[src/rtl/lsu_mem_access.sv]
// lsu_mem_access: load/store unit sitting behind a word-only synchronous data RAM.
//   Loads:  read the word, select the byte/half lane and sign/zero-extend it.
//   Stores: word stores write directly; byte/half stores read-modify-write.
//   Misaligned accesses are suppressed and flagged with a one-cycle pulse.
// Ports:
//   clk, rst_n                 clock, synchronous active-low reset
//   req_read, req_write        load / store request (store wins if both high)
//   operation_byte_size        store size: 00 byte, 01 half, 11 word
//   MemResultCtr               load type: 001 LB, 010 LH, 100 LBU, 101 LHU, else word
//   addr, wdata                byte address and store data
//   stall                      hold the pipeline while the access is in flight
//   done, rdata, misaligned    completion pulse, extended load data, alignment error
//   mem_*                      synchronous RAM port (read data one cycle after enable)
module lsu_mem_access #(
    parameter int unsigned MEM_AW = 10
) (
    input  logic              clk,
    input  logic              rst_n,
    input  logic              req_read,
    input  logic              req_write,
    input  logic [1:0]        operation_byte_size,
    input  logic [2:0]        MemResultCtr,
    input  logic [31:0]       addr,
    input  logic [31:0]       wdata,
    output logic              stall,
    output logic              done,
    output logic [31:0]       rdata,
    output logic              misaligned,
    output logic              mem_en,
    output logic              mem_we,
    output logic [MEM_AW-1:0] mem_addr,
    output logic [31:0]       mem_wdata,
    input  logic [31:0]       mem_rdata
);

    typedef enum logic [2:0] {StIdle, StRdIssue, StRdWait, StWrite, StDone} state_e;

    localparam logic [1:0] SzByte = 2'd0;
    localparam logic [1:0] SzHalf = 2'd1;
    localparam logic [1:0] SzWord = 2'd2;

    state_e              state_q, state_d;
    logic [MEM_AW-1:0]   waddr_q, waddr_d;
    logic [1:0]          lane_q, lane_d;
    logic [1:0]          size_q, size_d;
    logic [2:0]          ctr_q, ctr_d;
    logic                store_q, store_d;
    logic                misal_q, misal_d;
    // Holds the store data until RD_WAIT, then the merged word to be written.
    logic [31:0]         data_q, data_d;
    logic [31:0]         rdata_q, rdata_d;

    logic [1:0]          req_size;
    logic                req_misal;
    logic [7:0]          byte_v;
    logic [15:0]         half_v;
    logic [31:0]         load_ext;
    logic [31:0]         merged;

    // Upper address bits wrap by design.
    logic unused_addr;
    assign unused_addr = ^addr[31:MEM_AW+2];

    // Access size and alignment of the incoming request.
    always_comb begin
        req_size = SzWord;
        if (req_write) begin
            unique case (operation_byte_size)
                2'b00:   req_size = SzByte;
                2'b01:   req_size = SzHalf;
                default: req_size = SzWord;
            endcase
        end else begin
            unique case (MemResultCtr)
                3'b001, 3'b100: req_size = SzByte;
                3'b010, 3'b101: req_size = SzHalf;
                default:        req_size = SzWord;
            endcase
        end
        req_misal = ((req_size == SzHalf) && addr[0]) ||
                    ((req_size == SzWord) && (addr[1:0] != 2'b00));
    end

    // Lane extraction and merge against the word returned by the RAM.
    always_comb begin
        byte_v = mem_rdata[{lane_q, 3'b000} +: 8];
        half_v = lane_q[1] ? mem_rdata[31:16] : mem_rdata[15:0];
        unique case (ctr_q)
            3'b001:  load_ext = {{24{byte_v[7]}}, byte_v};
            3'b100:  load_ext = {24'd0, byte_v};
            3'b010:  load_ext = {{16{half_v[15]}}, half_v};
            3'b101:  load_ext = {16'd0, half_v};
            default: load_ext = mem_rdata;
        endcase
        merged = mem_rdata;
        if (size_q == SzByte) begin
            merged[{lane_q, 3'b000} +: 8] = data_q[7:0];
        end else if (lane_q[1]) begin
            merged[31:16] = data_q[15:0];
        end else begin
            merged[15:0] = data_q[15:0];
        end
    end

    always_comb begin
        state_d = state_q;
        waddr_d = waddr_q;
        lane_d  = lane_q;
        size_d  = size_q;
        ctr_d   = ctr_q;
        store_d = store_q;
        misal_d = misal_q;
        data_d  = data_q;
        rdata_d = rdata_q;
        unique case (state_q)
            StIdle: begin
                if (req_read || req_write) begin
                    waddr_d = addr[MEM_AW+1:2];
                    lane_d  = addr[1:0];
                    size_d  = req_size;
                    ctr_d   = MemResultCtr;
                    store_d = req_write;
                    misal_d = req_misal;
                    data_d  = wdata;
                    // Only a completed load may leave data on rdata.
                    if (req_write || req_misal) begin
                        rdata_d = 32'd0;
                    end
                    if (req_misal) begin
                        state_d = StDone;
                    end else if (req_write && (req_size == SzWord)) begin
                        state_d = StWrite;
                    end else begin
                        state_d = StRdIssue;
                    end
                end
            end
            StRdIssue: state_d = StRdWait;
            StRdWait: begin
                if (store_q) begin
                    data_d  = merged;
                    state_d = StWrite;
                end else begin
                    rdata_d = load_ext;
                    state_d = StDone;
                end
            end
            StWrite: state_d = StDone;
            StDone: begin
                misal_d = 1'b0;
                state_d = StIdle;
            end
            default: state_d = StIdle;
        endcase
    end

    always_ff @(posedge clk) begin
        if (!rst_n) begin
            state_q <= StIdle;
            waddr_q <= '0;
            lane_q  <= 2'd0;
            size_q  <= SzByte;
            ctr_q   <= 3'd0;
            store_q <= 1'b0;
            misal_q <= 1'b0;
            data_q  <= 32'd0;
            rdata_q <= 32'd0;
        end else begin
            state_q <= state_d;
            waddr_q <= waddr_d;
            lane_q  <= lane_d;
            size_q  <= size_d;
            ctr_q   <= ctr_d;
            store_q <= store_d;
            misal_q <= misal_d;
            data_q  <= data_d;
            rdata_q <= rdata_d;
        end
    end

    always_comb begin
        stall      = ((state_q == StIdle) && (req_read || req_write)) ||
                     (state_q == StRdIssue) || (state_q == StRdWait) || (state_q == StWrite);
        done       = (state_q == StDone);
        misaligned = done && misal_q;
        rdata      = rdata_q;
        // Gated by rst_n so an access interrupted by reset never touches the RAM.
        mem_en     = rst_n && ((state_q == StRdIssue) || (state_q == StWrite));
        mem_we     = rst_n && (state_q == StWrite);
        mem_addr   = waddr_q;
        mem_wdata  = data_q;
    end

endmodule
[config.mk]
export PLATFORM = asap7
export DESIGN_NAME = lsu_mem_access
export DESIGN_NICKNAME = d
export VERILOG_FILES = /design/src/rtl/lsu_mem_access.sv
export SDC_FILE = /design/constraint.sdc
export NUM_CORES = 1
export LEC_CHECK = 0
export ABC_CLOCK_PERIOD_IN_PS = 410
export BUFFER_PORTS_ARGS = -buffer_cell BUFx2_ASAP7_75t_R
export CORE_MARGIN = 2
export CORE_UTILIZATION = 60
export CORNER = BC
export CTS_CLUSTER_SIZE = 14
export DETAILED_ROUTE_END_ITERATION = 6
export HOLD_SLACK_MARGIN = 15.0
export PLACE_DENSITY = 0.95
export SLEW_MARGIN = 15
export SYNTH_ARGS = -nofsm -noshare
export SYNTH_HDL_FRONTEND = slang
export SYNTH_SLANG_ARGS = --single-unit
export TNS_END_PERCENT = 100
[constraint.sdc]
# times in ps, capacitances in fF
create_clock -name clk -period 410 [get_ports clk]
set_input_delay 82 -clock clk [delete_from_list [all_inputs] [get_ports clk]]
set_output_delay 82 -clock clk [all_outputs]
set_load 1 [all_outputs]
==> metrics, run 1 <==
status=finished clean; Hold WC Path Type=flop to flop; cts bufs inserted=9; MaxCap Viol Count=0; share of total power in sequential cells=0.371; worst flop-to-flop path endpoint=rdata[9]; RSZ-0062 raised after global routing=false; DRT iter0 DRCs=214; clock network fraction of design power=0.179; weighted congestion reported at the end of routability-driven placement=0.611; setup TNS after final layout=0 ps; detailed-route via count=7691; Setup Crit Path Kind=flop to flop; kind of start point of the critical path=flop; starting density of the core=0.626; area added between synthesis and finish=12.2%; data arrival at the endpoint of the critical path=356 ps; number of antenna-violating nets in the routed design=0; final critical-path share of the clock period=0.764; TritonRoute pass-1 iters=6; post-route cell area=106 um2; total number of H-tree levels=3; Pint=691 uW; total leakage power=0.0679 uW; placeable core region=152 um2; number of cells traversed by the worst register-to-register path=5; number of primary I/O pins=184; Worst-Skew Late Latency=50 ps; post-synth top area cell=DFFHQNx1; highest achievable clock rate=3190 MHz; global routing M2 resource utilization=0.213; instance count of the mapped netlist=768; maximum number of pins on one net before global-route repair=45; clock sinks=86; number of different library cells in the post-synthesis netlist=36; number of pins exceeding their max-slew limit in the final report=0; CTS clock-pin slew for the worst setup and hold paths=20 ps; Mapped Nets=873; final HPWL from detailed placement=1840 um; post-place instance area=105 um2; Routed WL per cell=2.43 um; fin crit period=313 ps; sum of routed wire length over all layers=2370 um; post-cts hold buffer count=0; clock tree from TritonCTS=done; clock tree skew after final layout=3.46 ps; Post CTS Setup Buffer Count=0; r2r startpoint=state_q[2]; Die Span Y=16.6 um; clock root cell=BUFx4; number of nets in the finished design=987; switching part of the total=0.378; number of fillers in the final layout=744; count of endpoints failing hold in the final timing report=0; Top Usage Layer GRT=M2; Synthesis Warnings=1; Post-CTS Resized=0; R2R setup slack=97 ps; Setup Viol. Count Final=0; GR Overflow Total=0; maximum resistive drop on vdd=2.57 mV; Max transition margin=0.600; global routing M3 resource utilization=0.191; power per unit of standard cell area=10400 nW/um2; ANT cells=0; required time at the worst-slack endpoint=452 ps; total die area=275 um2; M4 capacity usage during global routing=0.0452; portion of total power attributed to combinational logic=0.450; number of buffers between clock root and the deepest sink=2; wire length of the first global-routing pass=3620 um; source of the worst hold timing path=mem_wdata[30]; sequential fraction of the synthesis area=0.264; cell types with the largest area share after synthesis=DFFHQNx1, OA31x2, AND2x2, AO21x1, OA211x2; average size of a mapped cell=0.124 um2; total global routing track utilization=0.101; share of post-route cells with drive strength above 1=0.513; number of global-route vias before repair=6931; Critical Path End=rdata[9]; share of the synthesized area in the top cell type=0.264; DRC viols=0; floorplan row count=45; category of the worst setup path capture point=flop; post-synth design cell area=94.9 um2; total net switching power=419 uW; post-synthesis register bit count=86; Chip Width=16.6 um; # port buffers=163; per-cell via count in the routed design=7.87; CP Max Fanout=31; actual transition at the worst max-transition pin=128 ps; crit path from=state_q[2]
==> per-layer routing <==
layer,vias up,routed length (um)
M7,-,0
M6,0,0
M5,0,164
M4,137,337
M3,682,1080
M2,3960,795
M1,2912,-
==> power by group through the flow <==
stage          Clock (uW)  Combinational, uW  Sequential (uW)
6_report              199                499              412
5_1_grt               208                518              414
4_1_cts               198                496              412
3_5_place_dp            0                495              424
3_3_place_gp            0                489              424
2_1_floorplan           0                434              409
==> Yosys cell counts <==
master / number
XNOR2x2: 1
MAJx2: 1
AND2x4: 2
AO32x1: 18
INVx1: 118
NAND3x1: 2
AND4x1: 3
AND2x2: 96
AO222x2: 1
OAI22x1: 8
OA21x2: 22
OA211x2: 53
AO21x1: 71
OR2x2: 9
BUFx2: 45
OA31x2: 47
INVx2: 2
XOR2x2: 1
AND3x1: 19
NAND2x1: 14
NOR2x1: 10
OAI21x1: 6
OR5x1: 1
AO221x1: 9
XNOR2x1: 1
AO211x2: 9
AO31x2: 24
BUFx6f: 2
OR3x1: 49
NOR3x1: 2
OR4x1: 2
AOI21x1: 12
BUFx3: 20
DFFHQNx1: 86
BUFx4f: 1
AOI221x1: 1
==> worst max-delay path: stages, from the launching register on <==
cell and delay (ps):
DFFHQNx1 61, NAND3x1 67, NOR3x1 73, NOR3x1 17, BUFx3 34, AO31x2 25
==> flip-flops by register name (all words and copies together), names as in the netlist <==
register / flops
mem_wdata: 32
rdata: 32
mem_addr: 10
ctr_q: 3
state_q: 3
lane_q: 2
size_q: 2
misal_q: 1
store_q: 1
==> worst min-delay path by stage <==
stage               cells after the start  slack [ps]             to
floorplan                               1          38  mem_wdata[30]
global placement                        1          39  mem_wdata[30]
detailed placement                      1          39  mem_wdata[30]
CTS                                     1          40  mem_wdata[30]
global route                            1          42  mem_wdata[30]
finish                                  1          41  mem_wdata[30]
==> metrics by stage <==
stage          total power (uW)  hold WS, ps   util  std cells  worst slack, ps
6_report                   1110         40.6  0.702        977             96.7
2_1_floorplan               843         38.0      -        768              160
5_1_grt                    1140         42.4  0.702        977             95.3
3_5_place_dp                919         39.5  0.691        961             96.5
4_1_cts                    1110         40.5  0.702        977              112
3_3_place_gp                913         39.3  0.691        961              100
==> area by class of cell <==
type                            count  area [um2]  share of cell area
Multi-Input combinational cell    494        59.1               0.555
Sequential cell                    86        25.1               0.236
Timing Repair Buffer              171        12.7               0.119
Inverter                          120        5.28              0.0496
Tap cell                           90        2.62              0.0247
Clock buffer                       14        1.49              0.0140
Clock inverter                      2       0.175             0.00164
==> cells by family (layout without fill, tap and decap cells) <==
group / Yosys count / count (layout) / synth area share
DFF: 86 / 86 / 0.264
xor gates and xnor gates: 3 / 3 / 0.00522
buffers and inverters: 188 / 307 / 0.113
adders and majority gates: 1 / 1 / 0.00138
AOI/OAI and AO/OA: 281 / 281 / 0.418
and+or+nand+nor: 209 / 209 / 0.198
==> placed cells by master (no fill, tap or decap), drive strengths merged, types with 6 or more instances in the layout <==
master / netlist / routed
AND2: 98 / 98
AND3: 19 / 19
AO21: 71 / 71
AO211: 9 / 9
AO221: 9 / 9
AO31: 24 / 24
AO32: 18 / 18
AOI21: 12 / 12
BUF: 68 / 185
DFFHQN: 86 / 86
INV: 120 / 122
NAND2: 14 / 14
NOR2: 10 / 10
OA21: 22 / 22
OA211: 53 / 53
OA31: 47 / 47
OAI21: 6 / 6
OAI22: 8 / 8
OR2: 9 / 9
OR3: 49 / 49
No activity file was read; power rests on OpenSTA's default activity.
==> run 2: changes to the inputs <==
- ABC_AREA: not set -> 1
- ABC_CLOCK_PERIOD_IN_PS: 410 -> 320
- CORE_UTILIZATION: 60 -> 55
- PLACE_DENSITY: 0.95 -> 0.91
- clock period: 410 -> 320 ps (I/O delays scaled with it)
==> run 2 against run 1 <==
  * First-iteration DRC count down 23%
  * Sequential cell count unchanged
  * Power up 64%
  * Final area down 0.64%
  * Combinational power up 87%
  * Sequential share of layout area up 0.15 points
  * Via count up 1.1%
  * Critical path depth up 2
  * Area after synthesis down 3.2%
  * Critical path type unchanged
==> metrics, run 2 <==
ANT cells=0 (unchanged); share of total power in sequential cells=0.325 (-0.046); MaxCap Viol Count=0 (unchanged); number of pins exceeding their max-slew limit in the final report=0 (unchanged); Max transition margin=0.560 (-0.0403); Post-CTS Resized=0 (unchanged); Final Non-Filler Cells=1045 (+7.0%); final critical-path share of the clock period=0.852 (+0.0880); cts bufs inserted=9 (unchanged); share of synthesized flip-flops with an asynchronous set or reset=0 (unchanged); core utilization of the finished layout=0.648 (-0.0539); routed wire length on M4=354 um (+5.0%); weighted congestion reported at the end of routability-driven placement=0.602 (-1.5%); Routed WL per cell=2.27 um (-6.4%); post-placement cell count=1029 (+7.1%); category of the worst setup path capture point=flop; per-cell via count in the routed design=7.44 (-5.5%); M2 Routed Length=772 um (-2.9%); Setup Viol. Count Final=0 (unchanged); maximum resistive drop on vdd=4.97 mV (+94%); post-synthesis register bit count=86 (unchanged); clock root cell=BUFx4; clock network fraction of design power=0.163 (-0.016); Pint=1080 uW (+56%); total leakage power=0.0614 uW (-9.5%); Setup Crit Path Kind=flop to flop; cell type group with the largest total delay on the critical path=simple AND/OR/NAND/NOR gates; setup TNS after final layout=0 ps (unchanged); post-synth top area cell=DFFHQNx1; most common library cell in the layout ignoring fill and taps=BUFx2; cell with the most instances after synthesis=INVx1; chain of cells forming the critical path=NAND2x2, OR2x2, BUFx6f, NOR2x1, AOI22x1, AOI21x1, OA21x2; dominant combinational cell family by area after synthesis=compound AO/OA/AOI/OAI gates; share of the synthesized area in compound gates (AO/OA/AOI/OAI)=0.396 (-0.0221); total net switching power=741 uW (+77%); Mapped Nets=916 (+4.9%); clock tree skew after final layout=3.52 ps (+0.0575 ps); GR Overflow Total=0 (unchanged); DRC viols=0 (unchanged); kind of start point of the critical path=flop; top cells by count, synth=INVx1, NOR2x1, OA21x2, DFFHQNx1, NAND2x1; sequential fraction of the synthesis area=0.273 (+0.00873); number of buffers and inverters on the critical path=1 (unchanged); Chip Width=16.9 um (+2.1%); final HPWL from detailed placement=1880 um (+2.4%); commonest cells after routing, fill and taps aside=BUFx2, INVx1, NOR2x1; number of primary I/O pins=184 (unchanged); share of the synthesized area in the top cell type=0.273 (+0.00873); highest achievable clock rate=3670 MHz (+15%); area added between synthesis and finish=15.1%; placeable core region=163 um2 (+7.6%); CP Max Fanout=65 (+110%); number of antenna-violating nets in the routed design=0 (unchanged); area share of xor/xnor cells in the synthesized design=0 (-0.00522); total number of H-tree levels=3 (unchanged); switching part of the total=0.407 (+0.0297); CTS clock-pin slew for the worst setup and hold paths=21 ps (about the same); data arrival at the endpoint of the critical path=322 ps (-34 ps); portion of total power attributed to combinational logic=0.512 (+0.062); starting density of the core=0.563 (-0.0629); Post CTS Setup Buffer Count=0 (unchanged); area fraction in and, or, nand and nor cells after synthesis=0.226 (+0.0281); Synthesis Warnings=1 (unchanged); detailed-route via count=7775 (+1.1%); total global routing track utilization=0.0994 (-0.00152); Die Span Y=16.9 um (+2.1%); top layer reached by signal wires=M5; total die area=286 um2 (+4.2%); highest-delay cell along the critical path=NOR2x1; average size of a mapped cell=0.113 um2 (-8.3%); number of nets in the finished design=1051 (+6.5%); number of different library cells in the post-synthesis netlist=30 (-17%); clock tree from TritonCTS=done; post-synth design cell area=91.9 um2 (-3.2%); Worst-Skew Late Latency=50 ps (about the same); power per unit of standard cell area=17200 nW/um2 (+65%); maximum number of pins on one net before global-route repair=66 (+47%); fin crit period=273 ps (-40.6 ps); instance count of the mapped netlist=811 (+5.6%); DRT iter0 DRCs=164 (-23%); TritonRoute pass-1 iters=4 (-2); RSZ-0062 raised after global routing=false; Worst Hold Slack=26.3 ps (-14.3 ps); total length of routed M3 wires=1080 um (about the same); share of post-route cells with drive strength above 1=0.358 (-0.155); number of global-route vias before repair=6887 (-0.63%); required time at the worst-slack endpoint=369 ps (-83 ps); number of buffers between clock root and the deepest sink=2 (unchanged); number of fillers in the final layout=881 (+18%); total power of the final layout=1820 uW (+64%); # port buffers=163 (unchanged); most frequently used flop master after synthesis=DFFHQNx1; actual transition at the worst max-transition pin=141 ps (+12.9 ps); Hold WC Path Type=input pin to flop; post-cts hold buffer count=0 (unchanged); cell types with the largest area share after synthesis=DFFHQNx1, OA21x2, NOR2x1, NAND2x1, AOI21x1; wire length of the first global-routing pass=3620 um (-0.25%); peak per-stage delay on the critical path=62 ps (-11 ps); status=finished clean; count of endpoints failing hold in the final timing report=0 (unchanged); synthesized-area fraction occupied by adder cells=0 (-0.00138); clock sinks=86 (unchanged); floorplan row count=47 (+4.4%); sum of routed wire length over all layers=2380 um (about the same)
==> run 2: power groups by stage <==
stage          logic, uW  clock network (uW)  registers (uW)
2_1_floorplan        755                   0             596
3_3_place_gp         918                   0             605
3_5_place_dp         927                   0             606
4_1_cts              930                 297             590
5_1_grt              973                 309             594
6_report             932                 297             590
==> run 2: final cells by class <==
class	instances	area (um2)	share of cell area
Clock buffer	13	1.74	0.0164
Inverter	112	4.99	0.0472
Sequential cell	86	25.1	0.237
Clock inverter	3	0.277	0.00262
Tap cell	94	2.74	0.0259
Multi-Input combinational cell	555	57.2	0.540
Timing Repair Buffer	182	13.8	0.130
==> run 2: final timing paths <==
| kind | startpoint | endpoint | slack (ps) | cells after the start |
|---|---|---|---|---|
| worst max-delay path | state_q[0] | mem_wdata[6] | 47 | 7 |
| worst min-delay path | addr[6] | mem_addr[4] | 26 | 2 |
| worst max register to register | state_q[0] | mem_wdata[6] | 47 | 7 |
| worst min register to register | mem_wdata[24] | mem_wdata[24] | 44 | 1 |
==> run 2: metrics by stage <==
stage                     area [um2]  setup WS (ps)
after floorplan                 91.9           75.7
after global placement           104           48.1
after detailed placement         104           46.2
after CTS                        106           61.4
after global routing             106           51.4
final                            106           47.3
==> run 2: per-layer routing <==
layer	vias up	GRT usage
M4	125	0.0444
M5	0	0.0467
M6	0	0
M7	-	0
M1	2969	-
M2	4035	0.205
M3	646	0.191
==> run 2: cell families after synthesis <==
logic type | Yosys count
compound gates | 329
simple gates | 226
flops | 86
buf+inv | 170
==> run 3: changes to the inputs <==
- ABC_AREA: 1 -> not set
==> run 3 against run 2 <==
  * Final area up 2.2%
  * Via count up 0.51%
  * Register-to-register slack worse by 3 ps
  * First-iteration DRC count up 76%
  * Final cell count down 5.1%
  * Routed wire length up 2.8%
  * Clock skew up 0.53 ps
  * Sequential power down 11%
  * Global-route usage down 0.43 points
  * Combinational power down 30%
==> metrics, run 3 (same netlist as run 1, synthesis figures left out) <==
count of endpoints failing hold in the final timing report=0 (unchanged); setup ws final=44.3 ps (-3.04 ps); number of antenna-violating nets in the routed design=0 (unchanged); flip-flop and latch area=25.1 um2 (unchanged); setup TNS after final layout=0 ps (unchanged); Worst-Skew Late Latency=50 ps (about the same); sum of routed wire length over all layers=2440 um (+2.8%); fin crit period=276 ps (+3.04 ps); ANT cells=0 (unchanged); DRC viols=0 (unchanged); final critical-path share of the clock period=0.862 (+0.00950); Max transition margin=0.661 (+0.101); CP Max Fanout=32 (-51%); Setup Crit Path Kind=flop to flop; Die Span Y=17.1 um (+1.2%); total power of the final layout=1510 uW (-17%); data arrival at the endpoint of the critical path=317 ps (-5 ps); number of fillers in the final layout=845 (-4.1%); worst slack after detailed placement=43.1 ps (-3.14 ps); total die area=294 um2 (+2.5%); R2R setup slack=44 ps (-3 ps); category of the worst setup path capture point=flop; highest achievable clock rate=3630 MHz (-1.1%); DRT iter0 DRCs=288 (+76%); required time at the worst-slack endpoint=361 ps (-8 ps); actual transition at the worst max-transition pin=109 ps (-32.3 ps); clock tree skew after final layout=4.05 ps (+0.530 ps); GR Overflow Total=0 (unchanged); detailed-route via count=7815 (+0.51%); Chip Width=17.1 um (+1.2%); CTS clock-pin slew for the worst setup and hold paths=20 ps (about the same); status=finished clean; Worst Hold Slack=35.4 ps (+9.14 ps); clock root cell=BUFx4; # port buffers=163 (unchanged); total global routing track utilization=0.0951 (-0.00430); starting density of the core=0.560 (-0.00294); share of post-route cells with drive strength above 1=0.518 (+0.160); number of pins exceeding their max-slew limit in the final report=0 (unchanged); combined area of the multi-input logic cells=59.1 um2 (+3.4%); Hold WC Path Type=input pin to flop; most common library cell in the layout ignoring fill and taps=BUFx2; power per unit of standard cell area=14000 nW/um2 (-19%); number of buffers between clock root and the deepest sink=2 (unchanged); placeable core region=169 um2 (+3.8%); total leakage power=0.0694 uW (+13%); cts bufs inserted=9 (unchanged); RSZ-0062 raised after global routing=false; clock tree from TritonCTS=done; TritonRoute pass-1 iters=4 (unchanged); floorplan row count=48 (+2.1%); Routed WL per cell=2.46 um (+8.3%); commonest cells after routing, fill and taps aside=BUFx2, INVx1, AND2x2; per-cell via count in the routed design=7.88 (+5.9%); weighted congestion reported at the end of routability-driven placement=0.601 (about the same); clock sinks=86 (unchanged); Setup Viol. Count Final=0 (unchanged); number of global-route vias before repair=6847 (-0.58%); number of nets in the finished design=996 (-5.2%); maximum number of pins on one net before global-route repair=43 (-35%); post-cts hold buffer count=0 (unchanged); area added between synthesis and finish=13.9%; Post-CTS Resized=0 (unchanged); number of primary I/O pins=184 (unchanged); MaxCap Viol Count=0 (unchanged); maximum resistive drop on vdd=3.85 mV (-23%); kind of start point of the critical path=flop; Post CTS Setup Buffer Count=0 (unchanged); total number of H-tree levels=3 (unchanged); final HPWL from detailed placement=1890 um (+0.52%); wire length of the first global-routing pass=3630 um (+0.36%)
-- run 3: final timing paths --
path                                    start       endpoint  cells after the start
worst min-delay path                wdata[30]  mem_wdata[30]                      3
worst min register to register  mem_wdata[30]  mem_wdata[30]                      1
worst max-delay path               state_q[2]       rdata[8]                      6
worst max register to register     state_q[2]       rdata[8]                      6
-- run 3: power breakdown --
group / switching, uW / total (uW) / internal [uW]
combinational: 357 / 653 / 296
clock: 144 / 334 / 190
sequential: 41.3 / 524 / 483
total: 543 / 1510 / 969
-- run 3: layout make-up --
| cell class | count | share of cell area |
|---|---|---|
| Tap cell | 96 | 0.0259 |
| Inverter | 120 | 0.0488 |
| Multi-Input combinational cell | 494 | 0.547 |
| Timing Repair Buffer | 180 | 0.125 |
| Clock buffer | 16 | 0.0219 |
| Sequential cell | 86 | 0.232 |
-- run 3: metrics by stage --
stage | std cells | utilization | instance area, um2
final | 992 | 0.638 | 108
after global routing | 992 | 0.638 | 108
after CTS | 992 | 0.638 | 108
after detailed placement | 976 | 0.624 | 106
after global placement | 976 | 0.624 | 106
after floorplan | 768 | - | 94.9
-- run 3: worst max-delay path: stages (launching register included) --
cell      delay (ps)
DFFHQNx1          61
AND3x1            40
AND2x4            31
AOI21x1           18
BUFx3             37
OA31x2            40
AO31x2            17
-- run 3: metal layers --
metal	GRT usage	vias to the layer above	routed length (um)
M6	0	8	0
M5	0.0433	8	160
M3	0.182	652	1120
M2	0.199	4087	840
M1	-	2931	-
M7	0	-	0
M4	0.0412	129	321
